$ cat src/rtl/shreg_seq_ctrl.sv
// Sequencer for a WIDTH-bit universal shift register (Pin/shr/out style).
// Accepts TX (parallel-in, serial-out LSB first) and RX (serial-in,
// parallel-out) commands over valid/ready, and returns a response word
// over valid/ready. The register has no hold mode, so the controller
// reloads it with its own output whenever it must keep its contents.
module shreg_seq_ctrl #(
   parameter int unsigned WIDTH = 4
) (
   input  logic             clk,
   input  logic             rst_n,
   input  logic             cmd_valid,
   output logic             cmd_ready,
   input  logic             cmd_mode,
   input  logic [WIDTH-1:0] cmd_data,
   input  logic             ser_in,
   output logic             ser_out,
   output logic             ser_strobe,
   output logic             rsp_valid,
   input  logic             rsp_ready,
   output logic [WIDTH-1:0] rsp_data,
   output logic             busy,
   output logic             sr_shr,
   output logic [WIDTH-1:0] sr_pin,
   input  logic [WIDTH-1:0] sr_out
);

   localparam int unsigned CW = $clog2(WIDTH + 1);

   typedef enum logic [1:0] {
      IDLE,
      LOAD,
      SHIFT,
      DONE
   } state_t;

   state_t           state;
   state_t           state_n;
   logic [CW-1:0]    cnt;
   logic             mode_q;
   logic [WIDTH-1:0] word_q;
   logic [WIDTH-1:0] rsp_q;
   logic             accept;
   logic             last_shift;

   assign cmd_ready  = rst_n && (state == IDLE);
   assign accept     = cmd_valid && cmd_ready;
   assign last_shift = (cnt == CW'(WIDTH - 1));
   assign busy       = (state != IDLE);
   assign rsp_valid  = (state == DONE);
   assign rsp_data   = rsp_q;
   assign ser_out    = sr_out[0];

   // State register with synchronous active-low reset
   always_ff @(posedge clk) begin
      if (!rst_n) begin
         state <= IDLE;
      end else begin
         state <= state_n;
      end
   end

   // Next-state decode: TX goes through LOAD, RX starts shifting at once
   always_comb begin
      state_n = state;
      case (state)
         IDLE:    if (accept) state_n = cmd_mode ? SHIFT : LOAD;
         LOAD:    state_n = SHIFT;
         SHIFT:   if (last_shift) state_n = DONE;
         DONE:    if (rsp_ready) state_n = IDLE;
         default: state_n = IDLE;
      endcase
   end

   // Command latch, shift counter and response word capture
   always_ff @(posedge clk) begin
      if (!rst_n) begin
         cnt    <= '0;
         mode_q <= 1'b0;
         word_q <= '0;
         rsp_q  <= '0;
      end else begin
         case (state)
            IDLE: begin
               if (accept) begin
                  mode_q <= cmd_mode;
                  word_q <= cmd_data;
                  rsp_q  <= '0;
                  cnt    <= '0;
               end
            end
            SHIFT: begin
               cnt <= cnt + CW'(1);
               if (!mode_q) begin
                  for (int unsigned i = 0; i < WIDTH; i++) begin
                     if (cnt == CW'(i)) rsp_q[i] <= sr_out[0];
                  end
               end else if (last_shift) begin
                  // The register takes this same value at this edge
                  rsp_q <= {ser_in, sr_out[WIDTH-1:1]};
               end
            end
            default: ;
         endcase
      end
   end

   // Register control: hold by self-reload, clear during reset
   always_comb begin
      sr_shr     = 1'b0;
      sr_pin     = sr_out;
      ser_strobe = 1'b0;
      if (!rst_n) begin
         sr_pin = '0;
      end else begin
         case (state)
            LOAD: sr_pin = word_q;
            SHIFT: begin
               sr_shr            = 1'b1;
               ser_strobe        = 1'b1;
               sr_pin            = '0;
               sr_pin[WIDTH-1]   = mode_q & ser_in;
            end
            default: ;
         endcase
      end
   end

endmodule
$ cat config.mk
export PLATFORM = asap7
export DESIGN_NAME = shreg_seq_ctrl
export DESIGN_NICKNAME = d
export VERILOG_FILES = /design/src/rtl/shreg_seq_ctrl.sv
export SDC_FILE = /design/constraint.sdc
export NUM_CORES = 1
export LEC_CHECK = 0
export ABC_CLOCK_PERIOD_IN_PS = 640
export BUFFER_PORTS_ARGS = -buffer_cell BUFx2_ASAP7_75t_R
export CAP_MARGIN = 15
export CORE_MARGIN = 2
export CORE_UTILIZATION = 50
export CORNER = TC
export CTS_CLUSTER_DIAMETER = 50
export CTS_CLUSTER_SIZE = 40
export DETAILED_ROUTE_END_ITERATION = 16
export GPL_ROUTABILITY_DRIVEN = 0
export PLACE_DENSITY = 0.74
export RECOVER_POWER = 50
export SETUP_SLACK_MARGIN = 5.0
export SLEW_MARGIN = 20
export SYNTH_ARGS = -nofsm -noshare
export SYNTH_HDL_FRONTEND = slang
export SYNTH_SLANG_ARGS = --single-unit
$ cat constraint.sdc
# times in ps, capacitances in fF
create_clock -name clk -period 640 [get_ports clk]
set_input_delay 64 -clock clk [delete_from_list [all_inputs] [get_ports clk]]
set_output_delay 64 -clock clk [all_outputs]
set_load 2 [all_outputs]
# Word-level counts from Yosys, hierarchy flattened
# Index checks and enable logic that the tools add are counted.
[word_totals]
regBits = 14
word_cells = 55
[classes]
n_addsub = 1
n_eq_ne = 13
muxes = 19
bitwise_logic = 1
n_reduce_logical = 13
[op_table]
columns = ["op", "n"]
rows = [
  ["4-bit 2-to-1 mux", 4],
  ["4-bit one-hot mux with 2 select lines", 2],
  ["3-bit != test (second input constant)", 4],
  ["4-bit AND reduction", 3],
  ["2-bit 2-to-1 mux", 4],
  ["2-bit one-hot mux with 4 select lines", 1],
  ["3-bit by 2-bit equality test with 1-bit output (second input constant)", 2],
  ["1-bit 2-to-1 mux", 6],
  ["3-bit one-hot mux with 2 select lines", 1],
  ["3-bit AND reduction", 2],
  ["2-bit equality test (second input constant)", 2],
  ["2-bit != test (second input constant)", 2],
  ["2-bit AND reduction", 2],
  ["2-bit nonzero test", 2],
  ["3-bit by 1-bit adder with 3-bit output (second input constant)", 1],
  ["3-bit by 1-bit equality test with 1-bit output (second input constant)", 1],
  ["3-bit zero test", 1],
  ["3-bit 2-to-1 mux", 1],
  ["2-bit by 1-bit equality test with 1-bit output (second input constant)", 1],
  ["1-bit logical AND", 2],
  ["2-bit zero test", 1],
  ["2-bit by 1-bit != test with 1-bit output (second input constant)", 1],
  ["1-bit AND", 1],
]

# Depth between registers and ports, before layout
# Gate-level depths: netlist of the first run.
[depth]
depth_word = 5
ltp_mapped = 6

# Least setup slack after synthesis of the first run
# Ideal clock, no wire load.
[synth_path]
path_type = "flip-flop to output port"
startpoint = "reg state[1]"
endpoint = "out sr_pin[0]"
t_arrival_ps = 184.4
required_ps = 576.0
path_slack_ps = 391.6
stages_incl_launch_ff = 6
path_buffers = 1
path_cell_list = "DFFHQNx1 BUFx2 AND2x2 AO21x1 AO22x1 AND2x2"
[synth_between]
elab_chain_len = 3
word_cells_on_any_way = 4
cone_classes = "eq/ne: 2; mux: 2"
[synth_rtl]
columns = ["item", "line", "source"]
rows = [
  ["start, declared", "36", "state_t state;"],
  ["start signal, assigned", "58", "state <= state_n;"],
  ["2-bit equality test or 2-bit by 1-bit equality test with 1-bit output (tied branches)", "115", "case (state)"],
  ["4-bit one-hot mux with 2 select lines *", "115", ""],
  ["4-bit 2-to-1 mux *", "112", "if (!rst_n) begin"],
  ["end, declared", "23", "output logic [WIDTH-1:0] sr_pin,"],
]
# Mark *: on every way between the ends. The rest lies on a longest branch, timed or not.

# Final worst setup path of the first run
[layout_path]
startpoint = "reg state[1]"
endpoint = "out sr_pin[3]"
# Same word-level chain as after synthesis.

==> results.md, run 1 <==
Clock network:
- The number of buffers on the longest clock path is 2.
- The post-CTS setup buffer count is 0.
- The number of gates resized after CTS is 0.
- After clock tree synthesis, the clock-pin slew on the worst setup and hold paths is 28 ps.
- The number of clock sinks seen by CTS is 14.
- The number of hold buffers added after cts is 0.
- The number of buffers created by CTS is 3.
- The H-tree depth is 1.
- The root buffer cell chosen for the clock tree is BUFx2_ASAP7_75t_R.
- The later pin in the worst-skew pair is clocked with a latency of 43 ps.
- The TritonCTS clock tree is done.

Timing:
- The worst pin sits at a relative slew slack of 71.6%.
- For the final database, setup skew stands at 3.36 ps.
- At the pin with the least slew margin, the transition time is 90.9 ps.
- Setup violations remaining at the end of the flow were counted as 0.
- The post-route worst hold slack is 36.7 ps.
- The total count of hold-check failures in the final report is 0.
- The final number of max-transition violations was 0.
- The final worst slack is 268 ps.
- The worst path in the final design needs a cycle of 372 ps, including I/O delays and setup.
- Setup repair after global routing left no endpoint under its margin.
- The final clock period utilization by the worst path is 58.1%.
- The maximum achievable frequency is 2690 MHz.
- After routing, the total negative slack on setup checks comes to 0 ps.

Yosys:
- The fraction of the yosys area taken by sequential cells is 30.5%.
- The most frequent cell after synthesis is AO21x1_ASAP7_75t_R.
- The count of synthesis-stage warnings from yosys is 1.
- The cell taking the most area after synthesis is DFFHQNx1_ASAP7_75t_R.
- Counting instances in the post-synthesis netlist gives the leading cell types as AO21x1_ASAP7_75t_R, AND2x2_ASAP7_75t_R, INVx1_ASAP7_75t_R, DFFHQNx1_ASAP7_75t_R, AND3x1_ASAP7_75t_R.
- After synthesis the netlist holds a flip-flop and latch count of 14.
- The most used flip-flop cell after synthesis is DFFHQNx1_ASAP7_75t_R.
- When the netlist entered floorplanning its net count stood at 133.
- The synthesized area per cell is 0.112 um^2.
- The share of the synthesized area in the top cell type is 30.5%.
- The number of distinct library cells after synthesis is 21.
- After synthesis, the share of flip-flops with an asynchronous set or reset is 0%.
- The post-synthesis instance area is 13.4 um^2.
- The gate count after technology mapping is 119.
- Ranked by total cell area, the synthesized netlist is headed by DFFHQNx1_ASAP7_75t_R, AO21x1_ASAP7_75t_R, AND2x2_ASAP7_75t_R.

Layout:
- The total non-filler cell area in the finished layout is 16.2 um^2.
- The share of final-layout standard cells stronger than drive strength 1 is 40.3%.
- The number of antenna diodes in the final layout is 0.
- At the end of the flow the core is filled with cells to 65.6%.
- The final cell count without fillers is 180.
- From synthesis to final layout, the design area changed by 21.0%.
- The final net count is 159.
- The fill cell total of the finished layout is 149.

Placed design:
- The total half-perimeter wirelength after legalization and detailed placement is 229 um.
- The number of buffer cells added on primary ports is 27.
- Summing all placed instances gives a cell area of 15.9 um^2.
- After detailed placement, the design holds a cell count of 176.
- Prior to clock tree synthesis, the placed netlist has a worst setup slack of 338 ps.

Route:
- In the routed design, unresolved DRC markers number 0.
- The count of nets left with antenna violations once routing finished came out at 0.
- The detailed router put a total of 99 um of wire on M2.
- The routed length on M4 is 24 um.
- The first routing iteration left 14 violations.
- The length of the first detailed-routing pass in iterations is 2.
- The final route contains 1068 vias.
- The routed design has 273 um of wire.
- The total M3 wirelength after detailed routing is 134 um.
- The via density per instance is 5.93.
- The routed wire length per instance is 1.52 um.

Critical path:
- The logic depth of the worst register-to-register path is 5.
- The worst register-to-register path begins at state[1].
- The setup check on the worst reg-to-reg path leaves a slack of 338 ps.
- The type of destination of the critical path is an output pin.
- The data arrival time of the critical path is 308 ps.
- The worst-path maximum fanout is 13.
- The kind of critical path is flip-flop to output pin.
- The critical path data required time is 576 ps.
- The terminus of the critical flop-to-flop path is rsp_data[1].
- STA classifies the critical path startpoint as a flip-flop.

Worst hold path:
- The path with the worst hold slack has its endpoint at state[1].
- The hold path startpoint is rsp_ready.
- Along the worst hold path, the cell count comes to 2.
- The class of the most critical hold timing path is primary input to flip-flop.

Die:
- The die covers 84.1 um^2.
- Row generation in the floorplan step produced 18 rows.
- The starting utilization of the core area is 54.2%.
- The area of the core is 24.7 um^2.
- The horizontal die dimension is 9.17 um.
- The top-level I/O count is 28.
- Measured along the y axis, the die boundary spans 9.17 um.

GRT:
- The largest net degree at the start of global routing is 20.
- Summed over all layers, the global routing overflow is 0.
- Global routing consumed, over all layers together, 3.98% of the routing resources.
- The first global-routing pass estimated 447 um of wire.
- The via count of the first global-routing pass came to 994.

Pwr:
- The power consumption is 69.2 uW.
- The power density over the cells is 4270 mW/mm^2.
- The worst supply voltage drop on vdd is 1.61 mV.
- The static power due to leakage is 14.1 nW.

Job:
- Across the run, the number of max-cap violations was 0.

Outcome:
- The flow ran to the end, and the final reports show no timing, DRC or antenna violations.
-- cell type report --
class	instances	area, um^2	area share [%]
repair buffers	27	1.97	12.2
flip-flops and latches	14	4.08	25.2
clock buffers	4	0.335	2.07
well taps	36	1.05	6.49
inverters	16	0.700	4.32
multi-input cells	83	8.05	49.7
-- critical path: stages, from the launching register on --
cell                  delay [ps]
DFFHQNx1_ASAP7_75t_R          92
INVx1_ASAP7_75t_R             50
AND2x2_ASAP7_75t_R            35
OR3x1_ASAP7_75t_R             28
OA211x2_ASAP7_75t_R           35
BUFx2_ASAP7_75t_R             23
-- layout by cell type, fill, tap and decap left out, drive strengths merged --
master | netlist | layout
OR3 | 6 | 6
OAI21 | 3 | 3
AOI21 | 3 | 3
AO21 | 17 | 17
DFFHQN | 14 | 14
OA211 | 6 | 6
NAND2 | 7 | 7
AO22 | 3 | 3
BUF | 6 | 31
OA21 | 3 | 3
AOI221 | 1 | 1
AND2 | 17 | 17
INV | 16 | 16
NOR2 | 5 | 5
AND3 | 11 | 11
OR5 | 1 | 1
-- report_power, final --
| part | internal (mW) | switching (mW) | total (mW) |
|---|---|---|---|
| logic | 0.0108 | 0.0111 | 0.0219 |
| registers | 0.0285 | 0.00210 | 0.0306 |
| clock network | 0.00767 | 0.00901 | 0.0167 |
-- how the worst max path moves through the flow --
stage	end	start	slack, ps	cells past startpoint
floorplan	sr_pin[0]	state[1]	392	5
global placement	sr_pin[3]	state[1]	341	5
detailed placement	sr_pin[3]	state[1]	338	5
CTS	sr_pin[3]	state[1]	286	5
global route	sr_pin[3]	state[1]	258	5
finish	sr_pin[3]	state[1]	268	5
-- per-layer routing --
metal | up-vias | part of all wire, % | GRT usage, %
M7 | - | 0 | 0
M6 | 0 | 0 | 0
M5 | 0 | 5.1 | 1.63
M4 | 19 | 8.8 | 1.84
M3 | 60 | 49 | 8.17
M2 | 538 | 36 | 7.64
M1 | 451 | - | -
-- flip-flops by register name (all words and copies together) (netlist names) --
| register | cells |
|---|---|
| mode_q | 1 |
| cnt | 3 |
| rsp_data | 4 |
| word_q | 4 |
| state | 2 |
-- cells by family after synthesis --
group           synth area share, %
simple gates                   31.8
buf+inv                        9.27
compound gates                 28.4
flops                          30.5
Note: power is estimated with default switching activity, not from simulation.
==> run 2: changes to the inputs <==
--- a/config.mk
+++ b/config.mk
@@ -5,7 +5,8 @@
 export SDC_FILE = /design/constraint.sdc
 export NUM_CORES = 1
 export LEC_CHECK = 0
-export ABC_CLOCK_PERIOD_IN_PS = 640
+export ABC_AREA = 1
+export ABC_CLOCK_PERIOD_IN_PS = 380
 export BUFFER_PORTS_ARGS = -buffer_cell BUFx2_ASAP7_75t_R
 export CAP_MARGIN = 15
 export CORE_MARGIN = 2
@@ -15,7 +16,7 @@
 export CTS_CLUSTER_SIZE = 40
 export DETAILED_ROUTE_END_ITERATION = 16
 export GPL_ROUTABILITY_DRIVEN = 0
-export PLACE_DENSITY = 0.74
+export PLACE_DENSITY = 0.73
 export RECOVER_POWER = 50
 export SETUP_SLACK_MARGIN = 5.0
 export SLEW_MARGIN = 20
==> constraint.sdc (replaced) <==
# times in ps, capacitances in fF
create_clock -name clk -period 380 [get_ports clk]
set_input_delay 38 -clock clk [delete_from_list [all_inputs] [get_ports clk]]
set_output_delay 38 -clock clk [all_outputs]
set_load 2 [all_outputs]
==> run 2 against run 1 <==
  * Global-route usage up 0.22 points
  * Combinational power up 83%
  * Synthesized cell count grew 6.7%
  * Sequential share of layout area down 2.6 points
  * Critical path type unchanged
  * Largest cell class unchanged
  * Highest routed layer unchanged
==> results.md, run 2 <==
Route:
- The via density per instance is 5.69 (-4.1%).
- The post-route antenna net violation count is 0 (unchanged).
- The final routed wirelength across all metal layers is 290 um (+6.2%).
- The length of the first detailed-routing pass in iterations was 2 (unchanged).
- The detailed-route DRC error count was 0 (unchanged).
- The routed wire length per instance is 1.53 um (+1.2%).
- The routed via count is 1075 (+0.66%).
- The number of DRC markers after the initial detailed-route iteration is 14 (unchanged).

Die:
- The top-level I/O count was 28 (unchanged).
- The starting utilization of the core area is 55.0% (+0.83 points).
- The vertical die dimension was 9.55 um (+4.1%).
- The die outline area is 91.2 um^2 (+8.4%).
- The horizontal die dimension came to 9.55 um (+4.1%).
- The area of the core is 28.0 um^2 (+13%).
- The number of placement rows is 19 (+1).

GRT:
- The largest net degree at the start of global routing is 14 (-30%).
- The via count of the first global-routing pass is 1056 (+6.2%).
- The overall routing resource usage is 4.20% (+0.22 points).
- The global-route wire length before repair was 489 um (+9.4%).
- The global-route congestion overflow total is 0 (unchanged).

Clock network:
- TritonCTS built the clock tree.
- The number of buffers created by CTS is 3 (unchanged).
- The latest clock arrival within the worst-skew pair was 42 ps (about the same).
- The post-CTS setup buffer count is 0 (unchanged).
- The number of buffers on the longest clock path is 2 (unchanged).
- The number of clock sinks seen by CTS is 14 (unchanged).
- The clock transition at the registers of the reported paths is 25 ps (-3 ps).
- The number of gates resized after CTS is 0 (unchanged).
- The H-tree depth is 1 (unchanged).
- The CTS root buffer is BUFx2_ASAP7_75t_R.
- The number of hold buffers added after cts is 0 (unchanged).

Timing:
- The final number of max-transition violations is 0 (unchanged).
- The number of setup violations in the final report is 0 (unchanged).
- The post-route setup TNS was 0 ps (unchanged).
- The pin slew with the least headroom to its limit is 104 ps (+13.2 ps).
- The minimum clock period after layout is 329 ps.
- The largest clock skew in the final design is 2.52 ps (-0.844 ps).
- Static timing analysis puts the maximum clock frequency at 3040 MHz.
- The total count of hold-check failures in the final report was 0 (unchanged).
- Setup repair after global routing left no endpoint under its margin.
- The relative slew slack came to 67.5% (-4.1 points).
- The final clock period utilization by the worst path is 86.7%.

Critical path:
- The worst-path maximum fanout is 5 (-8).
- The worst register-to-register path ends at rsp_data[2].
- The worst setup path is captured at an output pin.
- The slack of the worst reg-to-reg path is 109 ps (-229 ps).
- The critical path is of the flip-flop to output pin type.
- The beginning of the worst register-to-register path is state[0].
- The logic depth of the worst register-to-register path is 6 (+1).
- STA classifies the critical path startpoint as a flip-flop.
- The critical path data required time is 342 ps (-234 ps).
- The data arrival time of the critical path is 291 ps (-17 ps).

Layout:
- The share of final-layout standard cells stronger than drive strength 1 came to 32.5% (-7.8 points).
- In the layout the commonest cells are BUFx2_ASAP7_75t_R, NOR2x1_ASAP7_75t_R, AOI21x1_ASAP7_75t_R, INVx1_ASAP7_75t_R, DFFHQNx1_ASAP7_75t_R.
- The final standard cell utilization of the core is 64.4% (-1.2 points).
- The total non-filler cell area in the finished layout came to 18.0 um^2 (+11%).
- The final net count is 167 (+5.0%).
- The most frequent standard cell in the layout excluding fill and tap cells is BUFx2_ASAP7_75t_R.
- The number of diodes came to 0 (unchanged).
- The synthesis-to-finish area growth is 17.0%.

Yosys:
- The number of distinct library cells after synthesis came to 24 (+14%).
- The post-synthesis instance area is 15.4 um^2 (+15%).
- The cell taking the most area after synthesis is DFFHQNx1_ASAP7_75t_R.
- After synthesis, the cell types taking the most area are DFFHQNx1_ASAP7_75t_R, AOI21x1_ASAP7_75t_R, NOR2x1_ASAP7_75t_R.
- The share of the synthesized area in the top cell type is 26.5% (-4.0 points).
- The most common flop cell mapped by yosys is DFFHQNx1_ASAP7_75t_R.
- The gate count after technology mapping is 127 (+6.7%).
- The fraction of the yosys area taken by sequential cells is 26.5% (-4.0 points).
- Sorting the synthesized cells by how often they occur yields NOR2x1_ASAP7_75t_R, AOI21x1_ASAP7_75t_R, DFFHQNx1_ASAP7_75t_R, INVx1_ASAP7_75t_R, NAND2x1_ASAP7_75t_R.
- The number of nets in the synthesized netlist is 141 (+6.0%).
- The synthesized area per cell is 0.121 um^2 (+7.9%).
- In the post-synthesis netlist, the cell with the most instances is NOR2x1_ASAP7_75t_R.
- The count of synthesis-stage warnings from yosys was 1 (unchanged).
- The async set-or-reset flop fraction in the synthesized netlist is 0% (unchanged).
- The synthesis-stage register bit count was 14 (unchanged).

Placed design:
- The total half-perimeter wirelength after legalization and detailed placement is 253 um (+10%).
- The cell area after placement is 17.9 um^2 (+13%).
- The number of buffer cells added on primary ports is 27 (unchanged).

Pwr:
- The worst supply voltage drop on vdd is 2.92 mV (+81%).
- The static power due to leakage is 14.5 nW (+3.2%).
- The combinational cell fraction of total power is 35.1% (+3.5 points).
- The clock network fraction of design power came to 19.4% (-4.7 points).
- The switching power total was 43.5 uW (+96%).
- The switching share of power was 38.2% (+6.1 points).
- The sequential share of power is 45.5% (+1.2 points).
- The power density over the cells was 6330 mW/mm^2 (+48%).
- The internal power of the cells was 70.5 uW (+50%).

Worst hold path:
- The class of the most critical hold timing path is primary input to flip-flop.
- The hold-critical path depth came to 3 (+1).
- The worst hold path begins at cmd_data[3].
- The worst-case hold path end point is word_q[3].

Outcome:
- The flow ran to the end, and the final reports show no timing, DRC or antenna violations.

Job:
- The number of max-cap violations is 0 (unchanged).
## run 2: cell count changes after synthesis, moves of 7 or more
cell	change
NOR2x1_ASAP7_75t_R	+14
AO21x1_ASAP7_75t_R	-12
AOI21x1_ASAP7_75t_R	+12
AND3x1_ASAP7_75t_R	-10
AND2x2_ASAP7_75t_R	-8
NAND3x1_ASAP7_75t_R	+7
## run 2: layer usage
layer | track usage (%) | up-vias | wire length (um)
M4 | 2.40 | 21 | 26
M5 | 1.74 | 0 | 18
M1 | - | 458 | -
M6 | 0 | 0 | 0
M2 | 7.30 | 548 | 96
M3 | 8.97 | 48 | 149
M7 | 0 | - | 0
## run 2: how the worst max path moves through the flow
stage          slack, ps         to  startpoint
4_1_cts               44  sr_pin[3]    state[0]
6_report              51  sr_pin[0]    state[1]
3_3_place_gp          98  sr_pin[1]    state[1]
3_5_place_dp          96  sr_pin[3]    state[0]
2_1_floorplan        129  sr_pin[0]    state[1]
5_1_grt               40  sr_pin[2]    state[1]
## run 2: area by class of cell
cell class | count | area, um^2
flip-flops and latches | 14 | 4.08
well taps | 38 | 1.11
fillers | 174 | 9.97
clock buffers | 3 | 0.219
repair buffers | 27 | 1.97
inverters | 18 | 0.875
multi-input cells | 89 | 9.75
## run 2: per-stage QoR
stage	std cells	hold slack, ps	setup WS [ps]	power, mW
6_report	189	14.9	50.7	0.114
3_3_place_gp	186	55.2	97.9	0.0947
4_1_cts	189	14.2	44.4	0.116
3_5_place_dp	186	55.3	96.0	0.0952
5_1_grt	189	13.6	40.3	0.118
2_1_floorplan	127	45.1	129	0.0872
## run 2: worst max-delay path: stages, from the launching register on
cell                  delay, ps
DFFHQNx1_ASAP7_75t_R         75
INVx1_ASAP7_75t_R            39
NOR2x1_ASAP7_75t_R           23
INVx1_ASAP7_75t_R            31
NOR2x1_ASAP7_75t_R           16
AO21x1_ASAP7_75t_R           23
AND2x2_ASAP7_75t_R           19
BUFx2_ASAP7_75t_R            22
## run 2: power by group through the flow
stage / Combinational, mW / Clock [mW] / Sequential, mW
finish: 0.0401 / 0.0221 / 0.0518
global route: 0.0422 / 0.0239 / 0.0521
CTS: 0.0413 / 0.0225 / 0.0521
detailed placement: 0.0412 / 0 / 0.0540
global placement: 0.0409 / 0 / 0.0539
floorplan: 0.0355 / 0 / 0.0518
## run 2: cell families (layout without fill, tap and decap cells)
logic type	count (synthesis)	after routing	synth area share, %
and+or+nand+nor	52	52	36.2
DFF	14	14	26.5
AOI/OAI and AO/OA	37	37	27.9
buffers and inverters	24	48	9.38
==> run 3: changes to the inputs <==
--- a/config.mk
+++ b/config.mk
@@ -5,8 +5,7 @@
 export SDC_FILE = /design/constraint.sdc
 export NUM_CORES = 1
 export LEC_CHECK = 0
-export ABC_AREA = 1
-export ABC_CLOCK_PERIOD_IN_PS = 380
+export ABC_CLOCK_PERIOD_IN_PS = 360
 export BUFFER_PORTS_ARGS = -buffer_cell BUFx2_ASAP7_75t_R
 export CAP_MARGIN = 15
 export CORE_MARGIN = 2
@@ -16,7 +15,7 @@
 export CTS_CLUSTER_SIZE = 40
 export DETAILED_ROUTE_END_ITERATION = 16
 export GPL_ROUTABILITY_DRIVEN = 0
-export PLACE_DENSITY = 0.73
+export PLACE_DENSITY = 0.74
 export RECOVER_POWER = 50
 export SETUP_SLACK_MARGIN = 5.0
 export SLEW_MARGIN = 20
==> constraint.sdc (replaced) <==
# times in ps, capacitances in fF
create_clock -name clk -period 360 [get_ports clk]
set_input_delay 36 -clock clk [delete_from_list [all_inputs] [get_ports clk]]
set_output_delay 36 -clock clk [all_outputs]
set_load 2 [all_outputs]
==> run 3 against run 2 <==
  * Combinational power hardly changed
  * Total power is 2.5% higher
  * Critical path depth is 1 lower
  * Clock-buffer cell count stayed put
  * Core utilization is 1.2 points higher
  * Flip-flop and latch count stayed put
  * Worst hold slack worse by 3.6 ps
  * Worst setup slack better by 26 ps
  * Register-to-register slack hardly changed
  * Cell count is 4.8% lower
  * Sequential share of layout area is 2.6 points higher
  * Highest routed layer unchanged
==> results.md, run 3 (synthesis results as in run 1) <==
Timing:
- The largest clock skew in the final design came to 3.22 ps (+0.705 ps).
- The number of setup violations in the final report was 0 (unchanged).
- The minimum clock period after layout is 283 ps.
- The total count of hold-check failures in the final report was 0 (unchanged).
- Setup repair after global routing left no endpoint under its margin.
- The relative slew slack is 75.9% (+8.4 points).
- The final number of max-transition violations is 0 (unchanged).
- The post-route setup TNS is 0 ps (unchanged).
- After layout, the worst path uses 78.6% of the clock period.
- The maximum achievable frequency is 3540 MHz.
- The pin slew with the least headroom to its limit is 77.3 ps (-26.9 ps).

Critical path:
- The critical path is of the flip-flop to output pin type.
- The delay of the slowest critical-path stage is 60 ps (-15 ps).
- The critical path goes through BUFx3, AND2x2, AO21x1, AO22x1, AND2x2, BUFx2.
- Among the stages of the critical path, the cell type that occurs most often is AND2x2_ASAP7_75t_R.
- The worst-path maximum fanout was 12 (+7).
- The critical path data required time was 324 ps (-18 ps).
- The data arrival time of the critical path is 247 ps (-44 ps).
- The slowest stage of the critical path is the DFFHQNx1_ASAP7_75t_R cell.
- The worst setup path is captured at an output pin.
- The startpoint type of the worst setup path is a flip-flop.
- The logic depth of the worst register-to-register path is 5 (-1).

Clock network:
- The H-tree depth came to 1 (unchanged).
- The number of hold buffers added after cts is 0 (unchanged).
- The number of gates resized after CTS came to 0 (unchanged).
- TritonCTS built the clock tree.
- The CTS root buffer is BUFx2_ASAP7_75t_R.
- The latest clock arrival within the worst-skew pair is 42 ps (about the same).
- The number of clock sinks seen by CTS is 14 (unchanged).
- The post-CTS setup buffer count is 0 (unchanged).
- The clock transition at the registers of the reported paths came to 26 ps (about the same).
- The number of buffers on the longest clock path is 2 (unchanged).
- The number of buffers created by CTS was 3 (unchanged).

Die:
- The number of placement rows is 18 (-1).
- The horizontal die dimension is 9.17 um (-4.0%).
- The die outline area is 84.1 um^2 (-7.8%).
- The area of the core is 24.7 um^2 (-12%).
- The top-level I/O count is 28 (unchanged).
- The starting utilization of the core area was 54.2% (-0.83 points).
- The vertical die dimension is 9.17 um (-4.0%).

Route:
- The post-route antenna net violation count was 0 (unchanged).
- The number of DRC markers after the initial detailed-route iteration came to 22 (+8).
- The via density per instance is 6.04 (+6.3%).
- The length of the first detailed-routing pass in iterations is 2 (unchanged).
- The routed via count is 1088 (+1.2%).
- The detailed-route DRC error count is 0 (unchanged).
- The routed wire length per instance is 1.50 um (-2.2%).
- The final routed wirelength across all metal layers is 270 um (-6.9%).

Layout:
- Leaving out fill and tap cells, the most frequent cells in the layout are BUFx2_ASAP7_75t_R, AO21x1_ASAP7_75t_R, AND2x2_ASAP7_75t_R, INVx1_ASAP7_75t_R, DFFHQNx1_ASAP7_75t_R.
- The synthesis-to-finish area growth is 20.9%.
- The final net count was 160 (-4.2%).
- The final standard cell utilization of the core came to 65.5% (+1.2 points).
- The library cell used most frequently in the layout, excluding fill and tap cells, is BUFx2_ASAP7_75t_R.
- The share of final-layout standard cells stronger than drive strength 1 was 41.0% (+8.5 points).
- The fill cell total of the finished layout came to 142 (-18%).
- The number of diodes is 0 (unchanged).
- The total non-filler cell area in the finished layout was 16.2 um^2 (-10%).

Pwr:
- The worst supply voltage drop on vdd is 3.15 mV (+8.1%).
- The combinational cell fraction of total power is 34.5% (-0.6 points).
- The internal power of the cells was 79.0 uW (+12%).
- The switching power total is 37.9 uW (-13%).
- The power density over the cells was 7230 mW/mm^2 (+14%).
- The sequential share of power is 45.9% (+0.4 points).
- The clock network fraction of design power is 19.7% (+0.3 points).
- The static power due to leakage is 14.1 nW (-2.9%).
- The switching share of power is 32.4% (-5.8 points).

Placed design:
- The cell area after placement is 16.0 um^2 (-11%).
- The number of buffer cells added on primary ports was 27 (unchanged).
- The total half-perimeter wirelength after legalization and detailed placement is 230 um (-8.9%).

Worst hold path:
- The class of the most critical hold timing path is primary input to flip-flop.
- The hold-critical path depth is 2 (-1).

GRT:
- The via count of the first global-routing pass is 1046 (-0.95%).
- The largest net degree at the start of global routing came to 20 (+6).
- The global-route wire length before repair is 443 um (-9.4%).
- The overall routing resource usage is 3.91% (-0.29 points).
- The global-route congestion overflow total came to 0 (unchanged).

Job:
- The number of max-cap violations is 0 (unchanged).

Outcome:
- The run finished with clean final reports.
[run 3: cell types whose count changed in the layout (fill, tap and decap cells not counted), sizes merged, moves of 7 or more]
| cell | change |
|---|---|
| AND2 | +9 |
| AND3 | +10 |
| AO21 | +12 |
| AOI21 | -12 |
| NAND3 | -7 |
| NOR2 | -17 |
[run 3: final timing paths]
path	from	to	slack (ps)
setup reg to reg	state[0]	rsp_data[1]	109
hold / removal	cmd_data[2]	word_q[2]	11
setup / recovery	state[1]	sr_pin[1]	77
hold reg to reg	rsp_data[3]	rsp_data[3]	66
[run 3: power groups by stage]
stage | clock network (mW) | registers (mW) | logic, mW
6_report | 0.0230 | 0.0536 | 0.0403
5_1_grt | 0.0250 | 0.0538 | 0.0425
3_5_place_dp | 0 | 0.0556 | 0.0407
3_3_place_gp | 0 | 0.0555 | 0.0404
2_1_floorplan | 0 | 0.0548 | 0.0325
4_1_cts | 0.0232 | 0.0536 | 0.0408
[run 3: critical path: cells and delay by family, from the launching register on]
kind	cells	cell delay, ps
buffers and inverters	2	54
flip-flops	1	60
AO/OA/AOI/OAI	2	46
AND/OR/NAND/NOR	2	44
[run 3: layer usage]
metal	part of all wire [%]	wire [um]	up-vias	GRT usage [%]
M1	-	-	452	-
M2	36	97	557	7.08
M3	49	131	59	8.00
M4	8.9	24	20	1.98
M5	6.3	17	0	1.96
M6	0	0	0	0
M7	0	0	-	0
[run 3: layout make-up]
type / instances / area, um^2 / area share (%)
Inverter: 16 / 0.714 / 4.42
Tap cell: 36 / 1.05 / 6.49
Clock buffer: 3 / 0.219 / 1.35
Sequential cell: 14 / 4.08 / 25.2
Timing Repair Buffer: 28 / 2.06 / 12.7
Multi-Input combinational cell: 83 / 8.05 / 49.8
[run 3: stage by stage]
step	power [mW]	hold slack [ps]	setup slack (ps)	cells
after floorplan	0.0873	39.7	124	119
after global placement	0.0958	60.3	105	177
after detailed placement	0.0962	61.2	101	177
after CTS	0.118	11.2	76.4	180
after global routing	0.121	8.87	68.3	180
final	0.117	11.4	77.1	180
